`config.mk`:
```
export PLATFORM = ihp-sg13g2
export DESIGN_NAME = mac_dot_sequencer
export DESIGN_NICKNAME = d
export VERILOG_FILES = /design/src/rtl/mac_dot_sequencer.sv
export SDC_FILE = /design/constraint.sdc
export NUM_CORES = 1
export LEC_CHECK = 0
export BUFFER_PORTS_ARGS = -buffer_cell sg13g2_buf_2
export CORE_MARGIN = 20
export CORE_UTILIZATION = 40
export CTS_BUF_LIST = sg13g2_buf_16
export CTS_CLUSTER_SIZE = 6
export DETAILED_ROUTE_END_ITERATION = 16
export PLACE_DENSITY = 0.65
export SLEW_MARGIN = 10
export SYNTH_ARGS = -nofsm -noshare
export SYNTH_HDL_FRONTEND = slang
export SYNTH_SLANG_ARGS = --single-unit
```
`constraint.sdc`:
```
create_clock -name clk -period 2.4 [get_ports clk]
set_clock_uncertainty 0.15 [all_clocks]
set_input_delay 0.12 -clock clk [delete_from_list [all_inputs] [get_ports clk]]
set_output_delay 0.12 -clock clk [all_outputs]
set_load 0.01 [all_outputs]
```
`src/rtl/mac_dot_sequencer.sv`:
```
// Dot-product sequencer driving a combinational 5-way muxed-A MAC, one tap per cycle.
// Optional job counter output enabled by defining MAC_DOT_SEQUENCER_JOB_CNT_EN.
module mac_dot_sequencer #(
    parameter int unsigned A_width   = 8,
    parameter int unsigned B_width   = 8,
    parameter int unsigned SUM_width = 22,
    parameter int unsigned N_TAPS    = 5
) (
    input  logic                        clk,
    input  logic                        rst,
    input  logic                        in_valid,
    output logic                        in_ready,
    input  logic [A_width*N_TAPS-1:0]   in_A,
    input  logic [B_width*N_TAPS-1:0]   in_B,
    input  logic [SUM_width-1:0]        in_bias,
    input  logic                        in_TC,
    output logic [2:0]                  mac_select,
    output logic [A_width*5-1:0]        mac_A,
    output logic [B_width-1:0]          mac_B,
    output logic [SUM_width-1:0]        mac_C,
    output logic                        mac_TC,
    input  logic [SUM_width-1:0]        mac_SUM,
    output logic                        out_valid,
    input  logic                        out_ready,
    output logic [SUM_width-1:0]        out_sum
`ifdef MAC_DOT_SEQUENCER_JOB_CNT_EN
    ,
    output logic [15:0]                 job_cnt
`endif
);

    localparam int unsigned MuxTaps = 5;
    localparam logic [2:0]  LastIdx = 3'(N_TAPS - 1);

    typedef enum logic [1:0] {
        StIdle,
        StRun,
        StDone
    } state_e;

    state_e                       state_q, state_d;
    logic [2:0]                   idx_q, idx_d;
    logic [SUM_width-1:0]         acc_q, acc_d;
    logic [SUM_width-1:0]         out_sum_q, out_sum_d;
    logic [A_width*MuxTaps-1:0]   a_q, a_d;
    logic [B_width*N_TAPS-1:0]    b_q, b_d;
    logic                         tc_q, tc_d;
    logic                         out_valid_q, out_valid_d;
`ifdef MAC_DOT_SEQUENCER_JOB_CNT_EN
    logic [15:0]                  job_cnt_q, job_cnt_d;
`endif

    always_ff @(posedge clk) begin
        if (rst) begin
            state_q     <= StIdle;
            idx_q       <= '0;
            acc_q       <= '0;
            out_sum_q   <= '0;
            a_q         <= '0;
            b_q         <= '0;
            tc_q        <= 1'b0;
            out_valid_q <= 1'b0;
        end else begin
            state_q     <= state_d;
            idx_q       <= idx_d;
            acc_q       <= acc_d;
            out_sum_q   <= out_sum_d;
            a_q         <= a_d;
            b_q         <= b_d;
            tc_q        <= tc_d;
            out_valid_q <= out_valid_d;
        end
    end

    always_comb begin
        state_d     = state_q;
        idx_d       = idx_q;
        acc_d       = acc_q;
        out_sum_d   = out_sum_q;
        a_d         = a_q;
        b_d         = b_q;
        tc_d        = tc_q;
        out_valid_d = out_valid_q;
        in_ready    = 1'b0;
        mac_select  = '0;
        mac_B       = '0;
        mac_C       = '0;

        case (state_q)
            StIdle: begin
                in_ready = 1'b1;
                if (in_valid) begin
                    // Unused mux entries above N_TAPS are forced to zero.
                    a_d                       = '0;
                    a_d[A_width*N_TAPS-1:0]   = in_A;
                    b_d                       = in_B;
                    tc_d                      = in_TC;
                    acc_d                     = in_bias;
                    idx_d                     = '0;
                    state_d                   = StRun;
                end
            end
            StRun: begin
                mac_select = idx_q;
                mac_B      = b_q[B_width*idx_q +: B_width];
                mac_C      = acc_q;
                // On the last tap idx and acc freeze so the MAC inputs stay put through DONE.
                if (idx_q == LastIdx) begin
                    out_sum_d   = mac_SUM;
                    out_valid_d = 1'b1;
                    state_d     = StDone;
                end else begin
                    acc_d = mac_SUM;
                    idx_d = idx_q + 3'd1;
                end
            end
            StDone: begin
                mac_select = idx_q;
                mac_B      = b_q[B_width*idx_q +: B_width];
                mac_C      = acc_q;
                if (out_ready) begin
                    out_valid_d = 1'b0;
                    state_d     = StIdle;
                end
            end
            default: state_d = StIdle;
        endcase
    end

    assign mac_A     = a_q;
    assign mac_TC    = tc_q;
    assign out_valid = out_valid_q;
    assign out_sum   = out_sum_q;

`ifdef MAC_DOT_SEQUENCER_JOB_CNT_EN
    always_comb begin
        job_cnt_d = job_cnt_q;
        if (out_valid_q && out_ready) begin
            job_cnt_d = job_cnt_q + 16'd1;
        end
    end

    always_ff @(posedge clk) begin
        if (rst) begin
            job_cnt_q <= '0;
        end else begin
            job_cnt_q <= job_cnt_d;
        end
    end

    assign job_cnt = job_cnt_q;
`endif

endmodule

```
Yosys cells after proc, flatten, opt, wreduce, memory -nomap -nowiden
Cells that the tools add are included.

operators by class
  eq/ne operators = 7
  muxes and demuxes = 17
  add/subtract/negate cells = 1
  reduce and logical (&&, ||, !) cells = 9
  shift operators = 1

operators by type and width
  kind                   count
  $mux W22               3
  $pmux W22 S2           1
  $shiftx A40 B7 Y8      1
  $mux W3                3
  $reduce_and A3 Y1      3
  $mux W8                1
  $ne A2 B2 Y1 const B   4
  $mux W2                3
  $pmux W2 S3            1
  $pmux W3 S2            1
  $reduce_and A2 Y1      2
  $reduce_bool A2 Y1     2
  $add A3 B1 Y3 const B  1
  $eq A3 B3 Y1 const B   1
  $mux W1                3
  $eq A2 B1 Y1 const B   1
  $eq A2 B2 Y1 const B   1
  $logic_not A2 Y1       1
  $pmux W1 S2            1
  $reduce_or A2 Y1       1

storage, ports and cells
  word-level logic and storage cells = 43
  bits of input ports = 129
  bits in registers = 131
  output and inout port bits = 98

Depth between registers and ports, before layout
Gate-level depths: netlist (run 1).

  word-level depth = 3
  gate-level depth with buffers = 8

Worst setup path after synthesis (run 1)
No wires, ideal clock.

  path type = register -> register
  start point = register state_q[1]
  end point = register out_sum_q[10] (netlist: out_sum[10])
  setup slack = 1.204 ns
  arrival time = 0.914 ns
  cell stages (with the launch flop) = 9
  buffers on the path = 4
  library setup time = 0.132 ns
  path through = dfrbpq_1 buf_16 nand2b_2 buf_8 nor4_2 buf_8 buf_16 nand2b_1 a21oi_2

on the way
  cells in the longest elaborated chain, start to end = 2

RTL lines
  element                             RTL line  RTL
  from (decl)                         41        state_e state_q, state_d;
  from (signal assigned)              55        state_q <= StIdle;
  from (signal assigned)              64        state_q <= state_d;
  $eq A2 B1 Y1                        89        case (state_q)
  $reduce_and A2 Y1 (no source line)  n/a
  to (signal assigned)                67        out_sum_q <= out_sum_d;
  to (decl)                           44        logic [SUM_width-1:0] out_sum_q, out_sum_d;

No other way between the ends.
A chain may end at the register's enable or synchronous reset.

Worst setup path in the final report (run 1)
  start point = register state_q[0]
  end point = register tc_q (netlist: mac_TC)

on the way
  cells in the longest elaborated chain, start to end = 2

RTL lines
  element                             RTL line  RTL
  $logic_not A2 Y1                    89
  $reduce_and A2 Y1 (no source line)  n/a
  to (signal assigned)                70        tc_q <= tc_d;
  to (decl)                           47        logic tc_q, tc_d;

No other way between the ends.

==> reports/results.txt, run 1 <==
Starting Density -> 40.91%
Slew HR -> 84.87%
Via-to-Cell Ratio -> 4.957
Longest Clk Path Bufs -> 3
crit path DAT -> 2.01 ns
io pins -> 227
reg2reg start -> state_q[0]$_SDFFE_PP0P_
Final Worst Setup Slack -> 0.4027 ns
initial antenna violation count -> 0
DRT Wirelength -> 31,120 um
CP cell instances -> nor2_1 > nand2_1 > buf_1 > buf_1 > buf_1 > nand2_1 > a21oi_1 > dlygate4sd3_1
Cell Count, Final, Fillers Out -> 1,254
CTS H-tree depth -> 5
f_max -> 500.7 MHz
Commonest cells post-synth -> 197 x nand2_1, 131 x dfrbpq_1, 120 x a21oi_1, 49 x nand2b_1, 35 x mux2_1
core utilization of the finished layout -> 64.88%
kind of critical path -> flop to flop
vias in the first global route -> 6,761
Min-Delay Path Class -> input port to flop
DR WL Metal4 -> 752 um
fill count -> 1,406
ANT cells -> 0
Clock Pin Slew Worst Setup and Hold Paths -> 0.02 ns
CP peak stage delay -> 0.39 ns
Num CTS Buffers -> 49
cell accounting for the most synthesized area -> dfrbpq_1
share of the synthesized area in the top cell type -> 53.37%
antenna viol nets, final -> 0
Total GRT Usage -> 9.170%
row count -> 45
Setup crit end kind -> flop
Top delay family on crit path -> buffers and inverters
Pwr Density -> 399.7 mW/mm2
Layout Nets -> 1,382
Final Critical Period -> 1.997 ns
CTS tree -> built
#FFs+latches synth -> 131
Hold Path Sink -> out_sum[9]$_SDFFE_PP0P_
WL Metal3 -> 13,460 um
Clock Sinks -> 131
gr ovfl total -> 0
VDD IR max -> 0.003699 V
max-fanout violation count -> 1
max-slew violation count -> 0
postcts setup bufs -> 0
HP Start -> rst
Critical Path Source Type -> flop
failing checks -> max-fanout violations
P_leak -> 826.5 nW
Final TNS setup -> 0 ns
Slew @ Worst Pin -> 0.3794 ns
Layout area overhead -> 58.61%
CP most frequent cell -> buf_1
crit path max fanout -> 8
Cell Area, Synth -> 0.01202 mm2
largest net degree at the start of global routing -> 17
core area -> 0.02939 mm2
FF-to-FF path depth -> 8
count leader, synth -> nand2_1
Final Cycle Share -> 83.22%
Die Area -> 0.04553 mm2
Post-Syn Instances -> 693
outcome -> finished with violations
post-cts resize count -> 0
sequential-to-total area share from yosys stat -> 53.37%
Inst Count DP -> 1,074
pre-CTS setup slack -> 0.7338 ns
FF-to-FF End -> mac_TC$_SDFFE_PP0P_
RSZ-0062 raised after global routing -> false
Skew-Pair Late Insertion Delay -> 0.28 ns
routed vias -> 6,216
Crit. Startpoint -> state_q[0]$_SDFFE_PP0P_
routed length on Metal2 -> 16,910 um
Post-Syn Area per Cell -> 17.35 um2
hpwl dp -> 22,430 um
Routed WL per cell -> 24.82 um
first-pass GRT wire length -> 47,260 um
Slowest cell on crit path -> dlygate4sd3_1
Hold Path Depth -> 3
Top FF cell, synth -> dfrbpq_1
gp weighted congestion -> 0.5563
Req. time, crit path -> 2.41 ns
port bufs -> 226
root buffer cell -> buf_16
DR iter-0 viols -> 251
count of cell types in the netlist -> 28
Setup violations, final -> 0
Die W -> 213.4 um
DIE HEIGHT -> 213.4 um
final hold vios -> 0
Worst Path Buf+Inv -> 4
top cells by area, synth -> dfrbpq_1 53%, nand2_1 12%, a21oi_1 9.1%, mux2_1 5.3%, nand2b_1 3.7%
layout cell share with drive strength beyond 1 -> 25.28%
YS warnings -> 1
DR pass1 iterations -> 4
maxcap violations -> 0
DRC -> 0
n_taps -> 0
reg2reg setup slack -> 0.40 ns
==> metal layers <==
layer	part of all wire [%]	vias to the layer above	track usage [%]
Metal5	0	-	0
Metal4	2.4	0	0.2748
Metal2	54	2747	23.50
Metal3	43	84	14.01
Metal1	-	3385	-
==> stage by stage <==
step / total power [mW] / hold WS, ns / area (um2)
after floorplan: 3.401 / 0.06887 / 12970
after global placement: 3.563 / 0.1357 / 14740
after detailed placement: 3.569 / 0.1385 / 14740
after CTS: 7.654 / 0.02204 / 19070
after global routing: 7.832 / 0.02081 / 19070
final: 7.622 / 0.02762 / 19070
==> layout make-up <==
cell class | instances | area, um2 | share of cell area, %
multi-input cells | 502 | 4665 | 24.46
clock buffers | 49 | 2223 | 11.65
tie cells | 131 | 950.7 | 4.985
inverters | 4 | 21.77 | 0.1142
flip-flops and latches | 131 | 6418 | 33.65
repair buffers | 434 | 4777 | 25.05
clock inverters | 3 | 16.33 | 0.08562
==> tightest hold or removal path, stage by stage <==
cell	delay, ns
buf_2	0.11
buf_2	0.15
a21oi_2	0.04
==> worst max path at each step <==
stage | to | slack [ns] | cells past startpoint
after floorplan | out_sum[10]$_SDFFE_PP0P_ | 1.20 | 8
after global placement | mac_A[9]$_SDFFE_PP0P_ | 0.74 | 7
after detailed placement | mac_A[9]$_SDFFE_PP0P_ | 0.73 | 7
after CTS | mac_TC$_SDFFE_PP0P_ | 0.37 | 8
after global routing | mac_TC$_SDFFE_PP0P_ | 0.18 | 8
final | mac_TC$_SDFFE_PP0P_ | 0.40 | 8
==> power breakdown <==
part | internal (mW) | switching, mW
clock | 2.95 | 0.979
sequential | 3.09 | 0.0357
combinational | 0.306 | 0.255
total | 6.35 | 1.27
==> cell families after synthesis <==
kind of cell | synth area share (%)
AO/OA/AOI/OAI | 12.13
other | 0.06036
AND/OR/NAND/NOR | 21.26
buffers and inverters | 7.771
flip-flops | 53.37
XOR/XNOR | 0.1207
multiplexers | 5.282
==> repair_timing <==
item / CTS / global route
hold buffers: 128 / 0
hold endpoints to repair: 128 / 0
setup endpoints to repair: 0 / 0
==> cell usage in the layout (no fill, tap or decap), drive strengths merged <==
cell	count
nor4	1
or2	2
xor2	1
buf	355
nand2	216
mux2	35
and2	27
nand3	2
tiehi	131
nor3	1
dlygate4sd3	128
nor2b	5
a221oi	5
a22oi	5
a21oi	133
dfrbpq	131
nand2b	50
or3	1
inv	7
nor2	12
o21ai	6
==> flip-flops by register name, indices dropped and copies added (netlist names) <==
name and cells:
out_sum 22, mac_A 40, out_valid 1, state_q 2
acc_q 22, idx_q 3, mac_TC 1, b_q 40
No activity file was read; power rests on OpenSTA's default activity.
==> run 2: changes to the inputs <==
--- a/config.mk
+++ b/config.mk
@@ -5,13 +5,14 @@
 export SDC_FILE = /design/constraint.sdc
 export NUM_CORES = 1
 export LEC_CHECK = 0
+export ABC_AREA = 1
 export BUFFER_PORTS_ARGS = -buffer_cell sg13g2_buf_2
 export CORE_MARGIN = 20
 export CORE_UTILIZATION = 40
 export CTS_BUF_LIST = sg13g2_buf_16
 export CTS_CLUSTER_SIZE = 6
 export DETAILED_ROUTE_END_ITERATION = 16
-export PLACE_DENSITY = 0.65
+export PLACE_DENSITY = 0.68
 export SLEW_MARGIN = 10
 export SYNTH_ARGS = -nofsm -noshare
 export SYNTH_HDL_FRONTEND = slang
==> constraint.sdc (replaced) <==
create_clock -name clk -period 1.6 [get_ports clk]
set_clock_uncertainty 0.15 [all_clocks]
set_input_delay 0.08 -clock clk [delete_from_list [all_inputs] [get_ports clk]]
set_output_delay 0.08 -clock clk [all_outputs]
set_load 0.01 [all_outputs]
==> reports/results.txt, run 2 <==
outcome -> finished with violations
failing checks -> max-fanout violations
Commonest cells post-synth -> 140 x a21oi_1, 131 x dfrbpq_1, 129 x inv_1, 103 x o21ai_1, 100 x nand2_1
DRT Wirelength -> 32,380 um
max-slew violation count -> 0
antenna viol nets, final -> 0
vias in the first global route -> 7,017
most common cell after layout, fill and taps aside -> buf_2
crit path max fanout -> 7
initial antenna violation count -> 0
routed vias -> 6,908
Total GRT Usage -> 9.497%
row count -> 44
Starting Density -> 41.44%
Slew @ Worst Pin -> 0.2606 ns
f_max -> 671.8 MHz
Critical Path Source Type -> flop
P_leak -> 760.4 nW
CTS tree -> built
final hold vios -> 0
first-pass GRT wire length -> 48,410 um
pre-CTS setup slack -> 0.2842 ns
CTS H-tree depth -> 5
Final Critical Period -> 1.489 ns
CP peak stage delay -> 0.25 ns
#FFs+latches synth -> 131
most frequent cells in the layout -> 231 x buf_2, 140 x a21oi_1, 131 x inv_1, 131 x dfrbpq_1, 131 x tiehi
ANT cells -> 0
largest net degree at the start of global routing -> 17
Num CTS Buffers -> 49
multi-input combinational cell area -> 0.004075 mm2
layout cell share with drive strength beyond 1 -> 21.39%
port bufs -> 226
Setup violations, final -> 0
crit path DAT -> 1.26 ns
combined flip-flop and latch cell area -> 0.006418 mm2
top cells by area, synth -> dfrbpq_1 54%, a21oi_1 11%, o21ai_1 7.9%, nand2_1 6.1%, inv_1 5.9%
Longest Clk Path Bufs -> 3
VDD IR max -> 0.009006 V
kind of critical path -> flop to output port
DIE HEIGHT -> 212.1 um
Skew-Pair Late Insertion Delay -> 0.28 ns
sequential-to-total area share from yosys stat -> 54.18%
Slowest cell on crit path -> dfrbpq_1
DR pass1 iterations -> 4
YS warnings -> 1
count leader, synth -> a21oi_1
Min-Delay Path Class -> flop to flop
max-fanout violation count -> 1
RSZ-0062 raised after global routing -> false
Routed WL per cell -> 23.64 um
DRC -> 0
Layout area overhead -> 62.87%
hpwl dp -> 23,330 um
Die Area -> 0.04498 mm2
Clock Sinks -> 131
Final TNS setup -> 0 ns
Top FF cell, synth -> dfrbpq_1
Clock Pin Slew Worst Setup and Hold Paths -> 0.02 ns
Setup crit end kind -> output port
share of the synthesized area in the top cell type -> 54.18%
fill count -> 1,346
root buffer cell -> buf_16
post-route cell area -> 0.01929 mm2
io pins -> 227
Req. time, crit path -> 1.37 ns
gr ovfl total -> 0
Final Worst Setup Slack -> 0.1114 ns
count of cell types in the netlist -> 18
Layout Nets -> 1,498
core area -> 0.02858 mm2
reg2reg setup slack -> 0.22 ns
Final Cycle Share -> 93.04%
DR iter-0 viols -> 299
Cell Area, Synth -> 0.01184 mm2
gp weighted congestion -> 0.6085
Slew HR -> 89.61%
Post-Syn Instances -> 794
n_taps -> 0
CP cell instances -> buf_1 > buf_2 > nand3_1 > nand2_1 > nand2_1 > a21oi_1 > buf_2
Die W -> 212.1 um
Pwr Density -> 611.9 mW/mm2
Via-to-Cell Ratio -> 5.042
Placed Area -> 0.01494 mm2
cell accounting for the most synthesized area -> dfrbpq_1
Post-Syn Area per Cell -> 14.92 um2
maxcap violations -> 0
run 2: cell types whose count changed in the layout (fill, tap and decap cells not counted), sizes merged, moves of 20 or more:
cell    delta
o21ai     +97
nand2b    -48
and2      -27
nor2      +22
nand3     +36
inv      +125
buf       +20
nand2    -113
mux2      -35
nor2b     +47
run 2: repair_timing:
| action | CTS | global route |
|---|---|---|
| setup buffers | 0 | 2 |
| gates resized for setup | 0 | 5 |
| endpoints found under the hold margin | 129 | 0 |
| endpoints found under the setup margin | 0 | 9 |
| hold buffers | 128 | 0 |
run 2: area by class of cell:
| type | count | area share (%) |
|---|---|---|
| Clock buffer | 49 | 11.52 |
| Clock inverter | 3 | 0.08465 |
| Inverter | 129 | 3.649 |
| Multi-Input combinational cell | 473 | 21.12 |
| Sequential cell | 131 | 33.27 |
| Tie cell | 131 | 4.929 |
| Timing Repair Buffer | 454 | 25.42 |
run 2: critical path, delay by kind of cell, from the launching register on:
| family | cells | cell delay, ns |
|---|---|---|
| AND/OR/NAND/NOR | 3 | 0.21 |
| AO/OA/AOI/OAI | 1 | 0.10 |
| flip-flops | 1 | 0.25 |
| buffers and inverters | 3 | 0.43 |
run 2: path summary, 6_finish.rpt:
| kind | end | start | cells after the start |
|---|---|---|---|
| hold / removal | mac_A[14]$_SDFFE_PP0P_ | mac_A[14]$_SDFFE_PP0P_ | 2 |
| hold reg to reg | mac_A[14]$_SDFFE_PP0P_ | mac_A[14]$_SDFFE_PP0P_ | 2 |
| setup / recovery | mac_B[3] | idx_q[0]$_SDFFE_PP0P_ | 7 |
| setup reg to reg | acc_q[7]$_SDFFE_PP0P_ | state_q[0]$_SDFFE_PP0P_ | 8 |
run 2: power breakdown:
part,internal (mW),switching [mW]
Combinational,0.537,0.562
Sequential,4.73,0.0697
Clock,4.43,1.47
Total,9.70,2.10
run 2: routing by layer:
layer / vias to the layer above / share of wire, % / wire [um] / track usage [%]
Metal5: - / 0 / 0 / 0
Metal4: 0 / 3.4 / 1099 / 0.03947
Metal3: 196 / 43 / 13770 / 14.20
Metal2: 3053 / 54 / 17510 / 24.98
Metal1: 3659 / - / - / -
run 2: cells by family after synthesis:
logic type             count (synthesis)  share of synthesized area [%]
AND/OR/NAND/NOR                      230                          15.76
buffers and inverters                189                          11.38
other                                  1                        0.06127
AO/OA/AOI/OAI                        243                          18.61
flip-flops                           131                          54.18
run 2: through the flow:
step,hold slack (ns),power (mW),instances,util [%]
finish,0.1347,11.80,1370,67.50
global route,0.1454,12.16,1370,67.50
floorplan,-0.01728,5.341,924,-
CTS,0.1354,11.83,1368,67.41
detailed placement,0.09658,5.698,1188,52.26
global placement,0.09694,5.682,1188,52.26
==> run 3: changes to the inputs <==
--- a/config.mk
+++ b/config.mk
@@ -7,12 +7,14 @@
 export LEC_CHECK = 0
 export ABC_AREA = 1
 export BUFFER_PORTS_ARGS = -buffer_cell sg13g2_buf_2
+export CELL_PAD_IN_SITES_DETAIL_PLACEMENT = 0
+export CELL_PAD_IN_SITES_GLOBAL_PLACEMENT = 1
 export CORE_MARGIN = 20
-export CORE_UTILIZATION = 40
+export CORE_UTILIZATION = 36
 export CTS_BUF_LIST = sg13g2_buf_16
 export CTS_CLUSTER_SIZE = 6
 export DETAILED_ROUTE_END_ITERATION = 16
-export PLACE_DENSITY = 0.68
+export PLACE_DENSITY_LB_ADDON = 0.1
 export SLEW_MARGIN = 10
 export SYNTH_ARGS = -nofsm -noshare
 export SYNTH_HDL_FRONTEND = slang
==> reports/results.txt, run 3 (synthesis gave the netlist of run 2 again) <==
vias in the first global route -> 7,147
post-route cell area -> 0.01941 mm2
Starting Density -> 36.84%
Final Worst Setup Slack -> 0.1118 ns
first-pass GRT wire length -> 47,580 um
VDD IR max -> 0.006406 V
layout cell share with drive strength beyond 1 -> 22.04%
Clock Sinks -> 131
Placed Area -> 0.01506 mm2
final hold vios -> 0
most common cell after layout, fill and taps aside -> buf_2
root buffer cell -> buf_16
largest net degree at the start of global routing -> 17
sw frac -> 17.66%
Int Power -> 9.713 mW
ANT cells -> 0
Total GRT Usage -> 8.542%
Slew HR -> 92.78%
Skew-Pair Late Insertion Delay -> 0.28 ns
Final Cycle Share -> 93.01%
core utilization of the finished layout -> 60.37%
multi-input combinational cell area -> 0.004077 mm2
pre-CTS setup slack -> 0.2716 ns
Cell Count, Final, Fillers Out -> 1,379
routed vias -> 6,648
Pwr Density -> 607.8 mW/mm2
Slew @ Worst Pin -> 0.1811 ns
Routed WL per cell -> 22.86 um
initial antenna violation count -> 0
DR iter-0 viols -> 188
Longest Clk Path Bufs -> 3
antenna viol nets, final -> 0
Req. time, crit path -> 1.37 ns
n_taps -> 0
gr ovfl total -> 0
CTS H-tree depth -> 5
Final TNS setup -> 0 ns
Setup crit end kind -> output port
Logic pwr share -> 9.3%
crit path DAT -> 1.26 ns
gp weighted congestion -> 0.5953
crit path max fanout -> 8
combined flip-flop and latch cell area -> 0.006419 mm2
most frequent cells in the layout -> 237 x buf_2, 139 x a21oi_1, 131 x inv_1, 131 x tiehi, 130 x dfrbpq_1
io pins -> 227
kind of critical path -> flop to output port
failing checks -> max-fanout violations
Num CTS Buffers -> 49
Layout area overhead -> 63.86%
f_max -> 672.0 MHz
Final Critical Period -> 1.488 ns
sw power -> 2.083 mW
row count -> 47
core area -> 0.03215 mm2
DR pass1 iterations -> 4
Setup violations, final -> 0
outcome -> finished with violations
Via-to-Cell Ratio -> 4.821
DRT Wirelength -> 31,520 um
max-slew violation count -> 0
Layout Nets -> 1,507
P_leak -> 964.2 nW
port bufs -> 226
Critical Path Source Type -> flop
Clock power frac -> 50.1%
DIE HEIGHT -> 221.4 um
hpwl dp -> 23,820 um
max-fanout violation count -> 1
Clock Pin Slew Worst Setup and Hold Paths -> 0.02 ns
Die W -> 221.4 um
Seq pwr share -> 40.7%
Inst Count DP -> 1,199
DRC -> 0
Min-Delay Path Class -> input port to flop
maxcap violations -> 0
fill count -> 1,706
CTS tree -> built
Die Area -> 0.04901 mm2
[run 3: power groups by stage]
stage / clock, mW / combinational (mW) / sequential, mW
CTS: 5.97 / 1.09 / 4.80
global route: 6.14 / 1.22 / 4.81
global placement: 0 / 0.893 / 4.82
detailed placement: 0 / 0.893 / 4.83
floorplan: 0 / 0.520 / 4.82
finish: 5.90 / 1.09 / 4.80
[run 3: metal layers]
metal	GRT usage, %	wire, um	share of wire (%)	up-vias
Metal1	-	-	-	3680
Metal2	20.81	16760	53	2899
Metal3	14.06	14370	46	69
Metal4	0	392	1.2	0
Metal5	0	0	0	-
[run 3: area by class of cell]
class,instances,area share [%]
flip-flops and latches,131,33.07
repair buffers,463,25.86
multi-input cells,473,21.01
clock buffers,49,11.45
tie cells,131,4.899
inverters,129,3.627
clock inverters,3,0.08414
[run 3: final timing paths]
| path | slack [ns] | endpoint | startpoint | cells past startpoint |
|---|---|---|---|---|
| max reg2reg | 0.30 | out_sum[7]$_SDFFE_PP0P_ | idx_q[2]$_SDFFE_PP0P_ | 7 |
| max | 0.11 | mac_B[5] | idx_q[0]$_SDFFE_PP0P_ | 8 |
| min reg2reg | 0.13 | mac_A[36]$_SDFFE_PP0P_ | mac_A[36]$_SDFFE_PP0P_ | 2 |
| min | 0.08 | acc_q[13]$_SDFFE_PP0P_ | in_valid | 6 |
[run 3: timing repair]
action,CTS,global route
cloned,0,0
setup buffers,0,1
setup endpoints to repair,3,15
resized for setup,3,5
endpoints found under the hold margin,129,0
hold buffers,127,0
pin swaps,0,1
[run 3: worst max-delay path: stages (launching register included)]
cell	delay (ns)
dfrbpq_1	0.22
inv_1	0.07
buf_4	0.12
buf_2	0.10
nand2_1	0.05
nand3_1	0.05
nand3_1	0.14
a21oi_1	0.11
buf_2	0.11
[run 3: metrics by stage]
stage                     power (mW)  hold WS, ns
final                          11.80      0.08169
after global routing           12.18      0.09956
after CTS                      11.86      0.07169
after detailed placement       5.719       0.1046
after global placement         5.714       0.1042
after floorplan                5.341     -0.01728
